Note: the PDK is modified. The flow below ran on ASAP7 with modified .lib files, in which the cells' delays, pin capacitances and power were randomly rescaled. The results are therefore not those of the original ASAP7. The other PDK files (.lef, .gds, wire RC) are unchanged.

[src/rtl/char_pixel_pipe_if.sv]
// Pixel-stream bundle between the text fetch logic and char_pixel_pipe.
// The master drives glyph/attribute/palette inputs; the slave returns RGB and DE.
interface char_pixel_pipe_if #(
  parameter int CHAR_W = 8,
  parameter int PW     = (CHAR_W <= 8) ? 3 : 4,
  parameter int RW     = 3,
  parameter int GW     = 3,
  parameter int BW     = 2
);
  logic [CHAR_W-1:0]     DATA;
  logic [7:0]            ATTR;
  logic [PW-1:0]         PIXEL;
  logic                  BLANK;
  logic                  CURSOR;
  logic                  CURSOR_EN;
  logic                  FRAME;
  logic                  PAL_WE;
  logic [3:0]            PAL_ADDR;
  logic [RW+GW+BW-1:0]   PAL_DATA;
  logic [RW-1:0]         RED;
  logic [GW-1:0]         GREEN;
  logic [BW-1:0]         BLUE;
  logic                  DE;

  modport master (
    output DATA, ATTR, PIXEL, BLANK, CURSOR, CURSOR_EN, FRAME,
           PAL_WE, PAL_ADDR, PAL_DATA,
    input  RED, GREEN, BLUE, DE
  );

  modport slave (
    input  DATA, ATTR, PIXEL, BLANK, CURSOR, CURSOR_EN, FRAME,
           PAL_WE, PAL_ADDR, PAL_DATA,
    output RED, GREEN, BLUE, DE
  );
endinterface

[src/rtl/char_pixel_pipe.sv]
// Two-stage character-cell pixel generator: glyph bit + attribute -> palette index,
// then palette lookup to registered RGB with aligned display enable.
module char_pixel_pipe #(
  parameter int CHAR_W    = 8,
  parameter int PW        = (CHAR_W <= 8) ? 3 : 4,
  parameter int RW        = 3,
  parameter int GW        = 3,
  parameter int BW        = 2,
  parameter int BLINK_EN  = 1,
  parameter int BLINK_DIV = 16
) (
  input logic               PIXCLK,
  input logic               RESET,
  char_pixel_pipe_if.slave  bus
);

  localparam int CW    = RW + GW + BW;
  localparam int CNT_W = (BLINK_DIV > 1) ? $clog2(BLINK_DIV) : 1;
  localparam logic [CNT_W-1:0] CNT_LAST = CNT_W'(BLINK_DIV - 1);

  // mode: 0 = off, 1 = dim (1010.. from MSB), 2 = full, 3 = grey (0101.. from MSB)
  function automatic logic [7:0] comp_val(input int w, input int mode);
    logic [7:0] v;
    v = '0;
    for (int b = 0; b < 8; b++) begin
      if (b < w) begin
        case (mode)
          1:       v[b] = ((w - 1 - b) % 2 == 0);
          2:       v[b] = 1'b1;
          3:       v[b] = ((w - 1 - b) % 2 == 1);
          default: v[b] = 1'b0;
        endcase
      end
    end
    return v;
  endfunction

  function automatic logic [CW-1:0] pal_default(input int i);
    logic [3:0] iv;
    logic [7:0] r, g, b;
    int         on_mode;
    iv      = 4'(i);
    on_mode = iv[3] ? 2 : 1;
    if (iv == 4'd8) begin
      r = comp_val(RW, 3);
      g = comp_val(GW, 3);
      b = comp_val(BW, 3);
    end else begin
      r = comp_val(RW, iv[1] ? on_mode : 0);
      g = comp_val(GW, iv[2] ? on_mode : 0);
      b = comp_val(BW, iv[0] ? on_mode : 0);
    end
    return {r[RW-1:0], g[GW-1:0], b[BW-1:0]};
  endfunction

  logic [CW-1:0]      pal_q [16];
  logic [(1<<PW)-1:0] col_bits;
  logic [CNT_W-1:0]   cnt_reg;
  logic               bp_reg;
  logic [3:0]         idx1_reg;
  logic               blank1_reg;
  logic [CW-1:0]      rgb_reg;
  logic               de_reg;
  logic [3:0]         idx_next;
  logic [3:0]         fg_idx, bg_idx, fg_blink, fg_eff, bg_eff;
  logic               blink, pix_bit;

  genvar gi;

  // Palette entries are individual registers so reset can restore the defaults.
  generate
    for (gi = 0; gi < 16; gi++) begin : g_pal
      localparam logic [CW-1:0] DEF = pal_default(gi);
      logic [CW-1:0] entry_reg;
      always_ff @(posedge PIXCLK or posedge RESET) begin
        if (RESET)
          entry_reg <= DEF;
        else if (bus.PAL_WE && bus.PAL_ADDR == 4'(gi))
          entry_reg <= bus.PAL_DATA;
      end
      assign pal_q[gi] = entry_reg;
    end

    // Column-ordered glyph bits; columns past the glyph width read as background.
    for (gi = 0; gi < (1 << PW); gi++) begin : g_col
      if (gi < CHAR_W) begin : g_in
        assign col_bits[gi] = bus.DATA[CHAR_W-1-gi];
      end else begin : g_pad
        assign col_bits[gi] = 1'b0;
      end
    end
  endgenerate

  always_comb begin
    pix_bit  = col_bits[bus.PIXEL];
    fg_idx   = bus.ATTR[7:4];
    bg_idx   = (BLINK_EN != 0) ? {1'b0, bus.ATTR[2:0]} : bus.ATTR[3:0];
    blink    = (BLINK_EN != 0) && bus.ATTR[3];
    fg_blink = (blink && bp_reg) ? bg_idx : fg_idx;
    // Cursor swap follows blink, so a hidden blinking cursor cell is solid background.
    if (bus.CURSOR && bus.CURSOR_EN && bp_reg) begin
      fg_eff = bg_idx;
      bg_eff = fg_blink;
    end else begin
      fg_eff = fg_blink;
      bg_eff = bg_idx;
    end
    idx_next = pix_bit ? fg_eff : bg_eff;
  end

  always_ff @(posedge PIXCLK or posedge RESET) begin
    if (RESET) begin
      cnt_reg <= '0;
      bp_reg  <= 1'b0;
    end else if (bus.FRAME) begin
      if (cnt_reg == CNT_LAST) begin
        cnt_reg <= '0;
        bp_reg  <= ~bp_reg;
      end else begin
        cnt_reg <= cnt_reg + 1'b1;
      end
    end
  end

  always_ff @(posedge PIXCLK or posedge RESET) begin
    if (RESET) begin
      idx1_reg   <= '0;
      blank1_reg <= 1'b1;
      rgb_reg    <= '0;
      de_reg     <= 1'b0;
    end else begin
      idx1_reg   <= idx_next;
      blank1_reg <= bus.BLANK;
      rgb_reg    <= blank1_reg ? '0 : pal_q[idx1_reg];
      de_reg     <= ~blank1_reg;
    end
  end

  assign bus.RED   = rgb_reg[CW-1 -: RW];
  assign bus.GREEN = rgb_reg[BW+GW-1 -: GW];
  assign bus.BLUE  = rgb_reg[BW-1:0];
  assign bus.DE    = de_reg;

endmodule

[src/flat_wrapper.sv]
// flat-port wrapper written by rule: the top's interface ports become plain ports
module char_pixel_pipe_flat 
#(
  parameter int CHAR_W    = 8,
  parameter int PW        = (CHAR_W <= 8) ? 3 : 4,
  parameter int RW        = 3,
  parameter int GW        = 3,
  parameter int BW        = 2,
  parameter int BLINK_EN  = 1,
  parameter int BLINK_DIV = 16
)
  (PIXCLK, RESET, bus_DATA, bus_ATTR, bus_PIXEL, bus_BLANK, bus_CURSOR, bus_CURSOR_EN, bus_FRAME, bus_PAL_WE, bus_PAL_ADDR, bus_PAL_DATA, bus_RED, bus_GREEN, bus_BLUE, bus_DE);
  char_pixel_pipe_if #(.CHAR_W(CHAR_W), .PW(PW), .RW(RW), .GW(GW), .BW(BW)) bus_i ();
  input logic PIXCLK;
  input logic RESET;
  input wire logic [$bits(bus_i.DATA)-1:0] bus_DATA;
  input wire logic [$bits(bus_i.ATTR)-1:0] bus_ATTR;
  input wire logic [$bits(bus_i.PIXEL)-1:0] bus_PIXEL;
  input wire logic [$bits(bus_i.BLANK)-1:0] bus_BLANK;
  input wire logic [$bits(bus_i.CURSOR)-1:0] bus_CURSOR;
  input wire logic [$bits(bus_i.CURSOR_EN)-1:0] bus_CURSOR_EN;
  input wire logic [$bits(bus_i.FRAME)-1:0] bus_FRAME;
  input wire logic [$bits(bus_i.PAL_WE)-1:0] bus_PAL_WE;
  input wire logic [$bits(bus_i.PAL_ADDR)-1:0] bus_PAL_ADDR;
  input wire logic [$bits(bus_i.PAL_DATA)-1:0] bus_PAL_DATA;
  output wire logic [$bits(bus_i.RED)-1:0] bus_RED;
  output wire logic [$bits(bus_i.GREEN)-1:0] bus_GREEN;
  output wire logic [$bits(bus_i.BLUE)-1:0] bus_BLUE;
  output wire logic [$bits(bus_i.DE)-1:0] bus_DE;
  assign bus_i.DATA = bus_DATA;
  assign bus_i.ATTR = bus_ATTR;
  assign bus_i.PIXEL = bus_PIXEL;
  assign bus_i.BLANK = bus_BLANK;
  assign bus_i.CURSOR = bus_CURSOR;
  assign bus_i.CURSOR_EN = bus_CURSOR_EN;
  assign bus_i.FRAME = bus_FRAME;
  assign bus_i.PAL_WE = bus_PAL_WE;
  assign bus_i.PAL_ADDR = bus_PAL_ADDR;
  assign bus_i.PAL_DATA = bus_PAL_DATA;
  assign bus_RED = bus_i.RED;
  assign bus_GREEN = bus_i.GREEN;
  assign bus_BLUE = bus_i.BLUE;
  assign bus_DE = bus_i.DE;
  char_pixel_pipe #(.CHAR_W(CHAR_W), .PW(PW), .RW(RW), .GW(GW), .BW(BW), .BLINK_EN(BLINK_EN), .BLINK_DIV(BLINK_DIV)) u_core (.PIXCLK(PIXCLK), .RESET(RESET), .bus(bus_i));
endmodule
[config.mk]
export PLATFORM = asap7
export DESIGN_NAME = char_pixel_pipe_flat
export DESIGN_NICKNAME = d
export VERILOG_FILES = /design/src/rtl/char_pixel_pipe_if.sv /design/src/rtl/char_pixel_pipe.sv /design/src/flat_wrapper.sv
export SDC_FILE = /design/constraint.sdc
export NUM_CORES = 1
export LEC_CHECK = 0
export BUFFER_PORTS_ARGS = -buffer_cell BUFx3_ASAP7_75t_R
export CORE_UTILIZATION = 55
export CORNER = TC
export DETAILED_ROUTE_END_ITERATION = 6
export GPL_TIMING_DRIVEN = 0
export PLACE_DENSITY_LB_ADDON = 0.1
export SLEW_MARGIN = 0
export SYNTH_ARGS = -nofsm -noshare
export SYNTH_HDL_FRONTEND = slang
export SYNTH_SLANG_ARGS = --single-unit
export TC_NLDM_LIB_FILES = /design/modified/asap7sc7p5t_AO_RVT_TT_nldm_211120.lib /design/modified/asap7sc7p5t_INVBUF_RVT_TT_nldm_220122.lib /design/modified/asap7sc7p5t_OA_RVT_TT_nldm_211120.lib /design/modified/asap7sc7p5t_SIMPLE_RVT_TT_nldm_211120.lib /design/modified/asap7sc7p5t_SEQ_RVT_TT_nldm_220123.lib
[constraint.sdc]
# times in ps, capacitances in fF
create_clock -name PIXCLK -period 1545 [get_ports PIXCLK]
set_input_delay 231.75 -clock PIXCLK [delete_from_list [all_inputs] [get_ports PIXCLK]]
set_output_delay 231.75 -clock PIXCLK [all_outputs]
set_load 10 [all_outputs]
[asap7_excerpts/config.mk]
# Excerpt of asap7/config.mk
# The design's config.mk overrides what is set with ?=.
export DONT_USE_CELLS          = *x1p*_ASAP7* *xp*_ASAP7*
export DONT_USE_CELLS          += SDF* ICG*
export IO_PLACER_H             ?= M4
export IO_PLACER_V             ?= M5
export MIN_ROUTING_LAYER       ?= M2
export MIN_CLK_ROUTING_LAYER   ?= M4
export MAX_ROUTING_LAYER       ?= M7
[asap7_excerpts/tech.lef]
# Excerpt of asap7/lef/asap7_tech_1x_201209.lef
LAYER M1
  TYPE ROUTING ;
  DIRECTION VERTICAL ;
  PITCH 0.036 ;
  WIDTH 0.018 ;
END M1
LAYER M2
  TYPE ROUTING ;
  DIRECTION HORIZONTAL ;
  WIDTH 0.018 ;
  PITCH 0.045 0.036 ;
END M2
LAYER M3
  TYPE ROUTING ;
  DIRECTION VERTICAL ;
  PITCH 0.036 ;
  WIDTH 0.018 ;
END M3
LAYER M4
  TYPE ROUTING ;
  DIRECTION HORIZONTAL ;
  PITCH 0.048 ;
  WIDTH 0.024 ;
END M4
LAYER M5
  TYPE ROUTING ;
  DIRECTION VERTICAL ;
  PITCH 0.048 ;
  WIDTH 0.024 ;
END M5
LAYER M6
  TYPE ROUTING ;
  DIRECTION HORIZONTAL ;
  PITCH 0.064 ;
  WIDTH 0.032 ;
END M6
LAYER M7
  TYPE ROUTING ;
  DIRECTION VERTICAL ;
  PITCH 0.064 ;
  WIDTH 0.032 ;
  TYPE ROUTING ;
  DIRECTION VERTICAL ;
END M7
# Excerpt of asap7/lef/asap7sc7p5t_28_R_1x_220121a.lef
SITE asap7sc7p5t
  CLASS CORE ;
  SIZE 0.054 BY 0.270 ;
END asap7sc7p5t
[asap7_excerpts/setRC.tcl]
# Excerpt of asap7/setRC.tcl
# Resistance in kohm and capacitance in fF, per um of wire. Final timing uses extracted values instead.
set_layer_rc -layer M2 -resistance 4.62311E-02 -capacitance 1.84542E-01
set_layer_rc -layer M3 -resistance 3.63251E-02 -capacitance 1.53955E-01
set_layer_rc -layer M4 -resistance 2.03083E-02 -capacitance 1.89434E-01
set_layer_rc -layer M5 -resistance 1.93005E-02 -capacitance 1.71593E-01
set_layer_rc -layer M6 -resistance 1.18619E-02 -capacitance 1.76146E-01
set_layer_rc -layer M7 -resistance 1.25311E-02 -capacitance 1.47030E-01
set_wire_rc -signal -resistance 3.23151E-02 -capacitance 1.73323E-01
set_wire_rc -clock -resistance 5.13971E-02 -capacitance 1.44549E-01
[asap7_excerpts/modified/cells.lib]
/* modified .lib (not the original values) */
/* Excerpt of the modified library that the flow read. It holds, for a selection of cell families,
   the type with the most total area after synthesis. Some cells of the worst setup path after
   layout are included. Delay tables are given for some arcs of that path, cut to the rows and
   columns near its slews and loads. Further tables are examples, with their first few index points
   only. Units and nominal conditions, the same in each file, are given once. Other cells,
   attributes and tables are omitted. */
/* /design/modified/asap7sc7p5t_AO_RVT_TT_nldm_211120.lib (modified) */
library (asap7sc7p5t_AO_RVT_TT_nldm_211120) {
  delay_model : table_lookup;
  capacitive_load_unit (1,ff);
  leakage_power_unit : "1pW";
  time_unit : "1ps";
  voltage_unit : "1V";
  nom_voltage : 0.7;
  lu_table_template (delay_template_7x7_x1) {
    variable_1 : input_net_transition;
    variable_2 : total_output_net_capacitance;
  }
  cell (AO21x1_ASAP7_75t_R) {
    area : 0.08748;
    leakage_power () {
      value : 139.533;
    }
    pin (Y) {
      direction : output;
      function : "(A1 * A2) + (B)";
      timing () {
        related_pin : "A1";
        timing_sense : positive_unate;
        timing_type : combinational;
        cell_rise (delay_template_7x7_x1) {
          index_1 ("5, 10, 20");
          index_2 ("0.72, 1.44");
          values ( \
            "10.9385, 13.0855", \
            "11.6654, 13.8113", \
            "13.0005, 15.1486" \
          );
        }
      }
    }
    pin (A1) {
      direction : input;
      capacitance : 0.517103;
    }
    pin (A2) {
      direction : input;
      capacitance : 0.530119;
    }
    pin (B) {
      direction : input;
      capacitance : 0.530785;
    }
  }
}
/* /design/modified/asap7sc7p5t_INVBUF_RVT_TT_nldm_220122.lib (modified) */
library (asap7sc7p5t_INVBUF_RVT_TT_nldm_211120) {
  lu_table_template (delay_template_7x7_x1) {
    variable_1 : input_net_transition;
    variable_2 : total_output_net_capacitance;
  }
  cell (BUFx2_ASAP7_75t_R) {
    area : 0.0729;
    leakage_power () {
      value : 163.711;
    }
    pin (Y) {
      direction : output;
      function : "A";
    }
    pin (A) {
      direction : input;
      capacitance : 0.448794;
    }
  }
  cell (BUFx3_ASAP7_75t_R) {
    area : 0.08748;
    pin (Y) {
      direction : output;
      function : "A";
      timing () {
        related_pin : "A";
        timing_sense : positive_unate;
        timing_type : combinational;
        cell_rise (delay_template_7x7_x1) {
          index_1 ("5, 10, 20");
          index_2 ("5.76, 11.52");
          values ( \
            "16.0339, 21.7833", \
            "17.3169, 23.0728", \
            "19.6815, 25.3757" \
          );
        }
      }
    }
    pin (A) {
      direction : input;
      capacitance : 0.528856;
    }
  }
  cell (INVx1_ASAP7_75t_R) {
    area : 0.04374;
    leakage_power () {
      value : 82.3657;
    }
    pin (Y) {
      direction : output;
      function : "!A";
      timing () {
        related_pin : "A";
        timing_sense : negative_unate;
        timing_type : combinational;
        cell_rise (delay_template_7x7_x1) {
          index_1 ("20, 40, 80");
          index_2 ("0.72, 1.44");
          values ( \
            "9.15863, 12.0622", \
            "12.395, 16.3519", \
            "16.6562, 22.2174" \
          );
        }
      }
    }
    pin (A) {
      direction : input;
      capacitance : 0.619928;
    }
  }
}
/* /design/modified/asap7sc7p5t_OA_RVT_TT_nldm_211120.lib (modified) */
library (asap7sc7p5t_OA_RVT_TT_nldm_211120) {
  lu_table_template (delay_template_7x7_x1) {
    variable_1 : input_net_transition;
    variable_2 : total_output_net_capacitance;
  }
  power_lut_template (power_template_7x7_x1) {
    variable_1 : input_transition_time;
    variable_2 : total_output_net_capacitance;
  }
  cell (OA21x2_ASAP7_75t_R) {
    area : 0.10206;
    leakage_power () {
      value : 172.487;
    }
    pin (Y) {
      direction : output;
      function : "(A1 * B) + (A2 * B)";
      timing () {
        related_pin : "A1";
        timing_sense : positive_unate;
        timing_type : combinational;
        cell_rise (delay_template_7x7_x1) {
          index_1 ("5, 10, 20");
          index_2 ("1.44, 2.88, 5.76");
          values ( \
            "18.5107, 21.7472, 27.3646", \
            "19.8454, 23.0797, 28.6901", \
            "22.7505, 25.9356, 31.5559" \
          );
        }
      }
      internal_power () {
        related_pin : "B";
        when : "(!A1 * A2)";
        rise_power (power_template_7x7_x1) {
          index_1 ("5, 10");
          index_2 ("1.44, 2.88");
          values ( \
            "0.228271, 0.239302", \
            "0.223404, 0.234103" \
          );
        }
      }
    }
    pin (A1) {
      direction : input;
      capacitance : 0.621246;
    }
    pin (A2) {
      direction : input;
      capacitance : 0.655078;
    }
    pin (B) {
      direction : input;
      capacitance : 0.641372;
    }
  }
}
/* /design/modified/asap7sc7p5t_SIMPLE_RVT_TT_nldm_211120.lib (modified) */
library (asap7sc7p5t_SIMPLE_RVT_TT_nldm_211120) {
  lu_table_template (delay_template_7x7_x1) {
    variable_1 : input_net_transition;
    variable_2 : total_output_net_capacitance;
  }
  power_lut_template (power_template_7x7_x1) {
    variable_1 : input_transition_time;
    variable_2 : total_output_net_capacitance;
  }
  cell (AND2x2_ASAP7_75t_R) {
    area : 0.08748;
    leakage_power () {
      value : 202.211;
    }
    pin (Y) {
      direction : output;
      function : "(A * B)";
      timing () {
        related_pin : "A";
        timing_sense : positive_unate;
        timing_type : combinational;
        cell_rise (delay_template_7x7_x1) {
          index_1 ("5, 10, 20");
          index_2 ("1.44, 2.88");
          values ( \
            "20.9951, 24.8666", \
            "22.3038, 26.1636", \
            "24.7981, 28.6513" \
          );
        }
      }
    }
    pin (A) {
      direction : input;
      capacitance : 0.396327;
    }
    pin (B) {
      direction : input;
      capacitance : 0.431584;
    }
  }
  cell (NAND2x1_ASAP7_75t_R) {
    area : 0.08748;
    leakage_power () {
      value : 128.642;
    }
    pin (Y) {
      direction : output;
      function : "(!A) + (!B)";
      timing () {
        related_pin : "A";
        timing_sense : negative_unate;
        timing_type : combinational;
        cell_rise (delay_template_7x7_x1) {
          index_1 ("5, 10");
          index_2 ("0.72, 1.44");
          values ( \
            "6.22626, 8.00478", \
            "7.2555, 9.0924" \
          );
        }
      }
      internal_power () {
        related_pin : "B";
        rise_power (power_template_7x7_x1) {
          index_1 ("5, 10");
          index_2 ("0.72, 1.44, 2.88");
          values ( \
            "0.158994, 0.165319, 0.170441", \
            "0.152739, 0.157694, 0.163426" \
          );
        }
      }
    }
    pin (A) {
      direction : input;
      capacitance : 1.109;
    }
    pin (B) {
      direction : input;
      capacitance : 1.10917;
    }
  }
  cell (OR3x1_ASAP7_75t_R) {
    area : 0.08748;
    leakage_power () {
      value : 83.9685;
    }
    pin (Y) {
      direction : output;
      function : "(A) + (B) + (C)";
      timing () {
        related_pin : "A";
        timing_sense : positive_unate;
        timing_type : combinational;
        cell_rise (delay_template_7x7_x1) {
          index_1 ("5, 10");
          index_2 ("0.72, 1.44, 2.88");
          values ( \
            "12.9056, 15.874, 21.5153", \
            "14.531, 17.4939, 23.144" \
          );
        }
      }
    }
    pin (A) {
      direction : input;
      capacitance : 0.473207;
    }
    pin (B) {
      direction : input;
      capacitance : 0.44245;
    }
    pin (C) {
      direction : input;
      capacitance : 0.442678;
    }
  }
  cell (TIEHIx1_ASAP7_75t_R) {
    area : 0.04374;
    leakage_power () {
      value : 0.920675;
    }
    pin (H) {
      direction : output;
      function : "1";
    }
  }
  cell (XNOR2x2_ASAP7_75t_R) {
    area : 0.16038;
    leakage_power () {
      value : 248.364;
    }
    pin (Y) {
      direction : output;
      function : "(A * B) + (!A * !B)";
      timing () {
        related_pin : "A";
        timing_sense : positive_unate;
        timing_type : combinational;
        when : "B";
        cell_rise (delay_template_7x7_x1) {
          index_1 ("5, 10");
          index_2 ("1.44, 2.88, 5.76");
          values ( \
            "13.183, 15.4078, 19.2286", \
            "13.8781, 16.1026, 19.9241" \
          );
        }
      }
    }
    pin (A) {
      direction : input;
      capacitance : 0.855936;
    }
    pin (B) {
      direction : input;
      capacitance : 0.827506;
    }
  }
}
/* /design/modified/asap7sc7p5t_SEQ_RVT_TT_nldm_220123.lib (modified) */
library (asap7sc7p5t_SEQ_RVT_TT_nldm_220123) {
  lu_table_template (delay_template_7x7) {
    variable_1 : input_net_transition;
    variable_2 : total_output_net_capacitance;
  }
  power_lut_template (passive_power_template_7x1) {
    variable_1 : input_transition_time;
  }
  cell (DFFASRHQNx1_ASAP7_75t_R) {
    area : 0.37908;
    leakage_power () {
      value : 479.001;
    }
    pin (QN) {
      direction : output;
      function : "IQN";
      timing () {
        related_pin : "CLK";
        timing_sense : non_unate;
        timing_type : rising_edge;
        cell_fall (delay_template_7x7) {
          index_1 ("5, 10, 20");
          index_2 ("0.72, 1.44, 2.88");
          values ( \
            "54.409, 60.4583, 69.9047", \
            "56.1889, 62.2522, 71.7032", \
            "59.6806, 65.7456, 75.1984" \
          );
        }
      }
    }
    pin (CLK) {
      direction : input;
      capacitance : 0.499931;
      internal_power () {
        when : "(!D * !RESETN * !SETN * !QN)";
        rise_power (passive_power_template_7x1) {
          index_1 ("5, 10");
          values ( \
            "0.272354, 0.26939" \
          );
        }
      }
    }
    pin (D) {
      direction : input;
      capacitance : 0.606613;
    }
    pin (RESETN) {
      direction : input;
      capacitance : 0.798973;
    }
    pin (SETN) {
      direction : input;
      capacitance : 1.16581;
    }
    ff (IQN,IQNN) {
      clear : "!SETN";
      clocked_on : "CLK";
      next_state : "!D";
      preset : "!RESETN";
    }
  }
}
The following results are with the modified .lib, not the original.
Word-level counts from Yosys, hierarchy flattened. Index checks and enable logic that the tools add are counted.

Flip-flop bits (word level): 147. Output and inout port bits: 9. Logic and storage cells: 76.

$add $sub $neg: 1. Magnitude comparators: 2. Eq/ne operators: 16. Muxes and demuxes: 11. Bitwise operators: 3. Reductions and logical operators: 21.

Operators by type and width (number): 4-bit equality test (second input constant) (9); 8-bit binary-select mux with 4-bit select (1); 8-bit two-way mux (3); 4-bit two-way mux (5); 1-bit logical AND (19); 4-bit by 3-bit equality test with 1-bit output (second input constant) (4); 4-bit by 2-bit equality test with 1-bit output (second input constant) (2); 5-bit >= comparator (second input constant) (1); 4-bit inverter with 5-bit output (1); 4-bit by 1-bit adder with 4-bit output (second input constant) (1); 4-bit by 1-bit equality test with 1-bit output (second input constant) (1); 4-bit zero test (1); 3-bit by 4-bit < comparator with 1-bit output (second input constant) (1); 1-bit binary-select mux with 3-bit select (1); 1-bit inverter (2); 2-bit AND reduction (1); 1-bit two-way mux (1).

Depth between registers and ports, before layout.
Word-level depth: 5. Depth in mapped cells: 8. Gate-level depth less buffers: 6.

Worst setup path after synthesis. OpenSTA, ideal clock, no wires.

Path kind: input-to-reg. Start: input bus_PAL_ADDR[3]. End: register u_core.g_pal[6].entry_reg[0]. Setup time: 19.4 ps. Data arrival time: 368.6 ps. Path slack: 1157.0 ps. Cell stages on the path: 7. Path buffers: 2. Path through: BUFx2 INVx1 AND2x2 NAND2x1 BUFx2 NAND2x1 OA21x2.

Word-level cells in the longest chain between the ends: 2.

RTL lines: start, declared (RTL line flat_wrapper.sv:24) `input wire logic [$bits(bus_i.PAL_ADDR)-1:0] bus_PAL_ADDR;`; 4-bit by 3-bit equality test with 1-bit output (RTL line char_pixel_pipe.sv:78) `else if (bus.PAL_WE && bus.PAL_ADDR == 4'(gi))`; 1-bit logical AND (RTL line char_pixel_pipe.sv:78); end signal, assigned (RTL line char_pixel_pipe.sv:79) `entry_reg <= bus.PAL_DATA;`; end, declared (RTL line char_pixel_pipe.sv:74) `logic [CW-1:0] entry_reg;`.

No other way between the ends. A chain may end at the register's enable or synchronous reset.

Final worst setup path.
Start: register u_core.rgb_reg[4]. End: output bus_GREEN[2].

RTL lines: start, declared (RTL line char_pixel_pipe.sv:62) `logic [CW-1:0] rgb_reg;`; start signal, assigned (RTL line char_pixel_pipe.sv:134) `rgb_reg <= blank1_reg ? '0 : pal_q[idx1_reg];`; end, declared (RTL line flat_wrapper.sv:27) `output wire logic [$bits(bus_i.GREEN)-1:0] bus_GREEN;`.

No word-level cell between the ends.

Use of the excerpt's cells after synthesis.
Instances and area: DFFASRHQNx1 (number 147, area of all instances 55.725 um2); OA21x2 (number 135, area of all instances 13.778 um2); NAND2x1 (number 151, area of all instances 13.209 um2); AO21x1 (number 61, area of all instances 5.336 um2); BUFx2 (number 55, area of all instances 4.010 um2); INVx1 (number 79, area of all instances 3.455 um2); OR3x1 (number 32, area of all instances 2.799 um2); AND2x2 (number 17, area of all instances 1.487 um2); BUFx3 (number 5, area of all instances 0.437 um2); XNOR2x2 (number 2, area of all instances 0.321 um2); TIEHIx1 (number 1, area of all instances 0.044 um2); types not in the excerpt (13) (number 111, area of all instances 12.889 um2); all cells (number 796, area of all instances 113.491 um2).

Worst setup path after layout, arc by arc. Loads are pin plus wire capacitance. Wire resistance can move a delay away from a plain table lookup.

Path kind: reg-to-output. Launch clock arrival: 55.6 ps.

Arcs: DFFASRHQNx1 (arc CLK to QN, transitions rise to fall, wire delay to the input 0.0 ps, input slew 10.7 ps, fanout 1, load 0.75 fF, arc delay 56.7 ps, arrival at the output 112.3 ps); INVx1 (arc A to Y, transitions fall to rise, wire delay to the input 0.1 ps, input slew 21.9 ps, fanout 1, load 0.70 fF, arc delay 9.4 ps, arrival at the output 121.7 ps); BUFx3 (arc A to Y, transitions rise to rise, wire delay to the input 0.1 ps, input slew 10.0 ps, fanout 1, load 10.13 fF, arc delay 21.1 ps, arrival at the output 142.9 ps).

Data arrival time: 143.9 ps. Required time: 1313.3 ps. Path slack: 1169.3 ps.

The following results are with the modified .lib, not the original.
==> impl_summary.md <==
STA
The share of the cycle needed by the critical path after routing is 0.243. The clock arrives with 6.92 ps of skew. At the pin with the least slew margin, the transition time is ~140 ps.

The smallest setup slack after layout is roughly 1200 ps. Setup violations remaining at the end of the flow were counted as 0. The number of failing hold endpoints at the final stage is 0. The fmax is 2660 MHz. The total negative slack for setup checks is 0 ps.

The worst path in the final design needs a cycle of 376 ps, including I/O delays and setup. The worst pin sits at a relative slew slack of 0.551. The number of pins with negative max-slew slack in the final report is 0. Setup repair after global routing left no endpoint under its margin.

GRT
In the global route stage, M3 resource usage came out at 0.233. In the global route stage, M2 resource usage came out at 0.300. The number of global-route vias before repair was 7,251. The pin count of the biggest net entering global routing is 57. The most used routing layer in global routing is M2.

The wire length of the first global-routing pass is a little under 4000 um. The M4 track utilization from global routing is 0.0338. The global-route usage over all layers is 0.120. The overflow left after global routing is 0.

Finish
The number of flip-flops in the largest register is 128. The number of antenna repair diodes is 0. In the final design database the tool counted 1,037 nets.

The post-route core utilization is 0.663. The share of layout cells above drive strength 1 is 0.358. The layout-stage area growth over the synthesis result is 17.4%. In the layout the commonest cells are NAND2x1_ASAP7_75t_R (151), DFFASRHQNx1_ASAP7_75t_R (147), TIEHIx1_ASAP7_75t_R (147). The leading cell type in the layout, fill and taps excluded is NAND2x1_ASAP7_75t_R.

Yosys
The post-synthesis instance area is 113 um2. In the post-synthesis netlist, the biggest area contributors are DFFASRHQNx1_ASAP7_75t_R (49%), OA21x2_ASAP7_75t_R (12%), NAND2x1_ASAP7_75t_R (12%). The cell count after synthesis came out at 796. Of all cell types, the one taking the most synthesized area is DFFASRHQNx1_ASAP7_75t_R.

After synthesis, the share of flip-flops with an asynchronous set or reset is 1.00. The share of synthesized area occupied by flip-flops and latches is 0.491. The average instance in the mapped netlist occupies 0.143 um2. The synthesis warning total is 1. The flop and latch count out of synthesis is 147. The number of distinct library cells after synthesis is 24.

The share of synthesized area in the top cell type comes to 0.491. The leading register cell type out of synthesis is DFFASRHQNx1_ASAP7_75t_R.

Worst setup path
Data on the critical path arrives at its endpoint at 144 ps. Traced cell by cell, the critical path runs through INVx1, BUFx3. The maximum net fanout on the critical path is 1. The critical path is of the reg -> out type. STA classifies the critical path endpoint as a primary output. The launching element type of the critical path is a flop. The slowest stage of the critical path is the DFFASRHQNx1_ASAP7_75t_R cell. The data required time of the worst path is 1313 ps. The delay contributed by the slowest stage of the critical path is 57 ps. The critical path contains buffers and inverters numbering 2 combined.

The kind of cell with the highest combined delay along the critical path is flip-flops.

Placed design
The routability-driven placement congestion ratio is around 0.62. Prior to clock tree synthesis, the placed netlist has a worst setup slack of 1128 ps. The total of buffers placed on input and output ports is 36.

The wire-length estimate of the detail-placed layout is 1830 um.

Clock network
After clock tree synthesis, the setup repair step added 0 buffers. The clock transition at the registers of the reported paths is 12 ps. Counting the buffers created by CTS gives 17. The count of hold buffers inserted by post-cts repair is 0. The number of buffers on the longest clock path is 2. Clock latency on the worst-skew pair, taken at its later pin, is 60 ps. In this run, post-CTS repair resized a total of 0 instances. The cell chosen for the clock root is BUFx4_ASAP7_75t_R. The number of sinks driven by the clock tree is 147. The depth of the CTS H-tree is 4.

The TritonCTS clock tree is done.

Detailed routing
The total length of routed wires is 2580 um. The wire length on M3 is 1230 um. After detailed routing, the number of remaining DRC violations is 0. The iteration count of the initial detailed-routing pass is 4.

The count of nets left with antenna violations once routing finished came out at 0. The detailed router put a total of 935 um of wire on M2. After detailed routing, the number of vias per cell comes to approximately 7.3. The M4 wire length is ~350 um. The detail-routed net length per standard cell is between 2 and 2.5 um. The detailed router finished its first iteration with 244 violations.

For this block, the via count after detailed routing is 8,180.

Status
The flow ran to the end, and the final reports show no timing, DRC or antenna violations.

Floorplan
For this configuration, the core starts out at a cell density of 0.565. The total area inside the core boundary comes to 201 um2. The die is 16.4 um tall. The horizontal die dimension is between 15 and 20 um. After floorplanning, the core was divided into 52 placement rows. The floorplan step defined a die boundary enclosing 268 um2. The number of top-level pins is 47.

Pwr
Of the total power, the clock network draws 0.288. The fraction of power spent switching nets is 0.295. The maximum vdd ir drop is 1.03 mV. The internal portion of the total power is approximately 0.00033 W. The part of the power in registers is 0.347.

The standby leakage power is ~120 nW. The power density relative to cell area is 3480 mW/mm2. The part of the power in combinational logic is 0.365. The net switching component of the power is 0.000137 W.

Worst hold path
In this run the worst hold path is classified as reg -> reg.

Flow run
The count of maximum capacitance violations is 0.
cells in the mapped netlist, types with 5 or more instances:
master	instances
NAND2x1_ASAP7_75t_R	151
AND3x1_ASAP7_75t_R	16
BUFx3_ASAP7_75t_R	5
DFFASRHQNx1_ASAP7_75t_R	147
AND2x2_ASAP7_75t_R	17
INVx1_ASAP7_75t_R	79
OR3x1_ASAP7_75t_R	32
AO21x1_ASAP7_75t_R	61
BUFx6f_ASAP7_75t_R	5
OAI21x1_ASAP7_75t_R	10
OA211x2_ASAP7_75t_R	64
OA21x2_ASAP7_75t_R	135
BUFx2_ASAP7_75t_R	55
final timing paths:
path,cells after the start,from,slack (ps),to
setup / recovery,2,u_core.rgb_reg[4],1169,bus_GREEN[2]
hold / removal,0,u_core.blank1_reg,52,u_core.bus.DE
setup reg to reg,6,u_core.idx1_reg[2],1261,u_core.rgb_reg[3]
hold reg to reg,0,u_core.blank1_reg,52,u_core.bus.DE
max in group asynchronous,4,RESET,1214,u_core.g_pal[12].entry_reg[3]
min in group asynchronous,2,RESET,182,u_core.g_pal[2].entry_reg[0]
per-layer routing:
metal  up-vias  share of wire
M4          69           0.14
M2        4580           0.36
M7           -              0
M3         628           0.48
M6           0              0
M1        2903              -
M5           0          0.026
metrics by stage:
stage	hold WS (ps)	total power [W]	cell area (um2)	std cells
final	52.4	0.000464	133	1114
after global routing	53.0	0.000474	133	1114
after CTS	52.2	0.000463	133	1114
after detailed placement	48.7	0.000330	127	1084
after global placement	49.3	0.000330	126	1082
after floorplan	45.5	0.000308	120	942
area by class of cell:
type	instances	area, um2
repair buffers	38	3.79
multi-input cells	499	48.3
clock inverters	3	0.292
well taps	104	3.03
flip-flops and latches	147	55.7
inverters	80	3.56
plain buffers	69	5.92
tie cells	147	6.43
fillers	1125	67.7
clock buffers	27	6.17
cell families after synthesis:
| kind of cell | count (synthesis) | synth area share |
|---|---|---|
| and+or+nand+nor | 223 | 0.173 |
| AOI/OAI and AO/OA | 272 | 0.247 |
| other | 1 | 0.000385 |
| DFF | 147 | 0.491 |
| xor gates and xnor gates | 4 | 0.00565 |
| buffers and inverters | 149 | 0.0831 |
power groups by stage:
| stage | clock [W] | sequential [W] | combinational (W) |
|---|---|---|---|
| after floorplan | 0 | 0.000161 | 0.000147 |
| after global placement | 0 | 0.000164 | 0.000166 |
| after detailed placement | 0 | 0.000162 | 0.000168 |
| after CTS | 0.000134 | 0.000161 | 0.000168 |
| after global routing | 0.000137 | 0.000162 | 0.000175 |
| final | 0.000134 | 0.000161 | 0.000169 |
worst reg2reg max path, stage delays in order (launching register included):
cell and delay [ps]:
DFFASRHQNx1_ASAP7_75t_R 87, INVx1_ASAP7_75t_R 40, BUFx2_ASAP7_75t_R 32, OA211x2_ASAP7_75t_R 28
OR3x1_ASAP7_75t_R 19, AND3x1_ASAP7_75t_R 32, OA21x2_ASAP7_75t_R 22
Power figures use the tool's default switching activity.
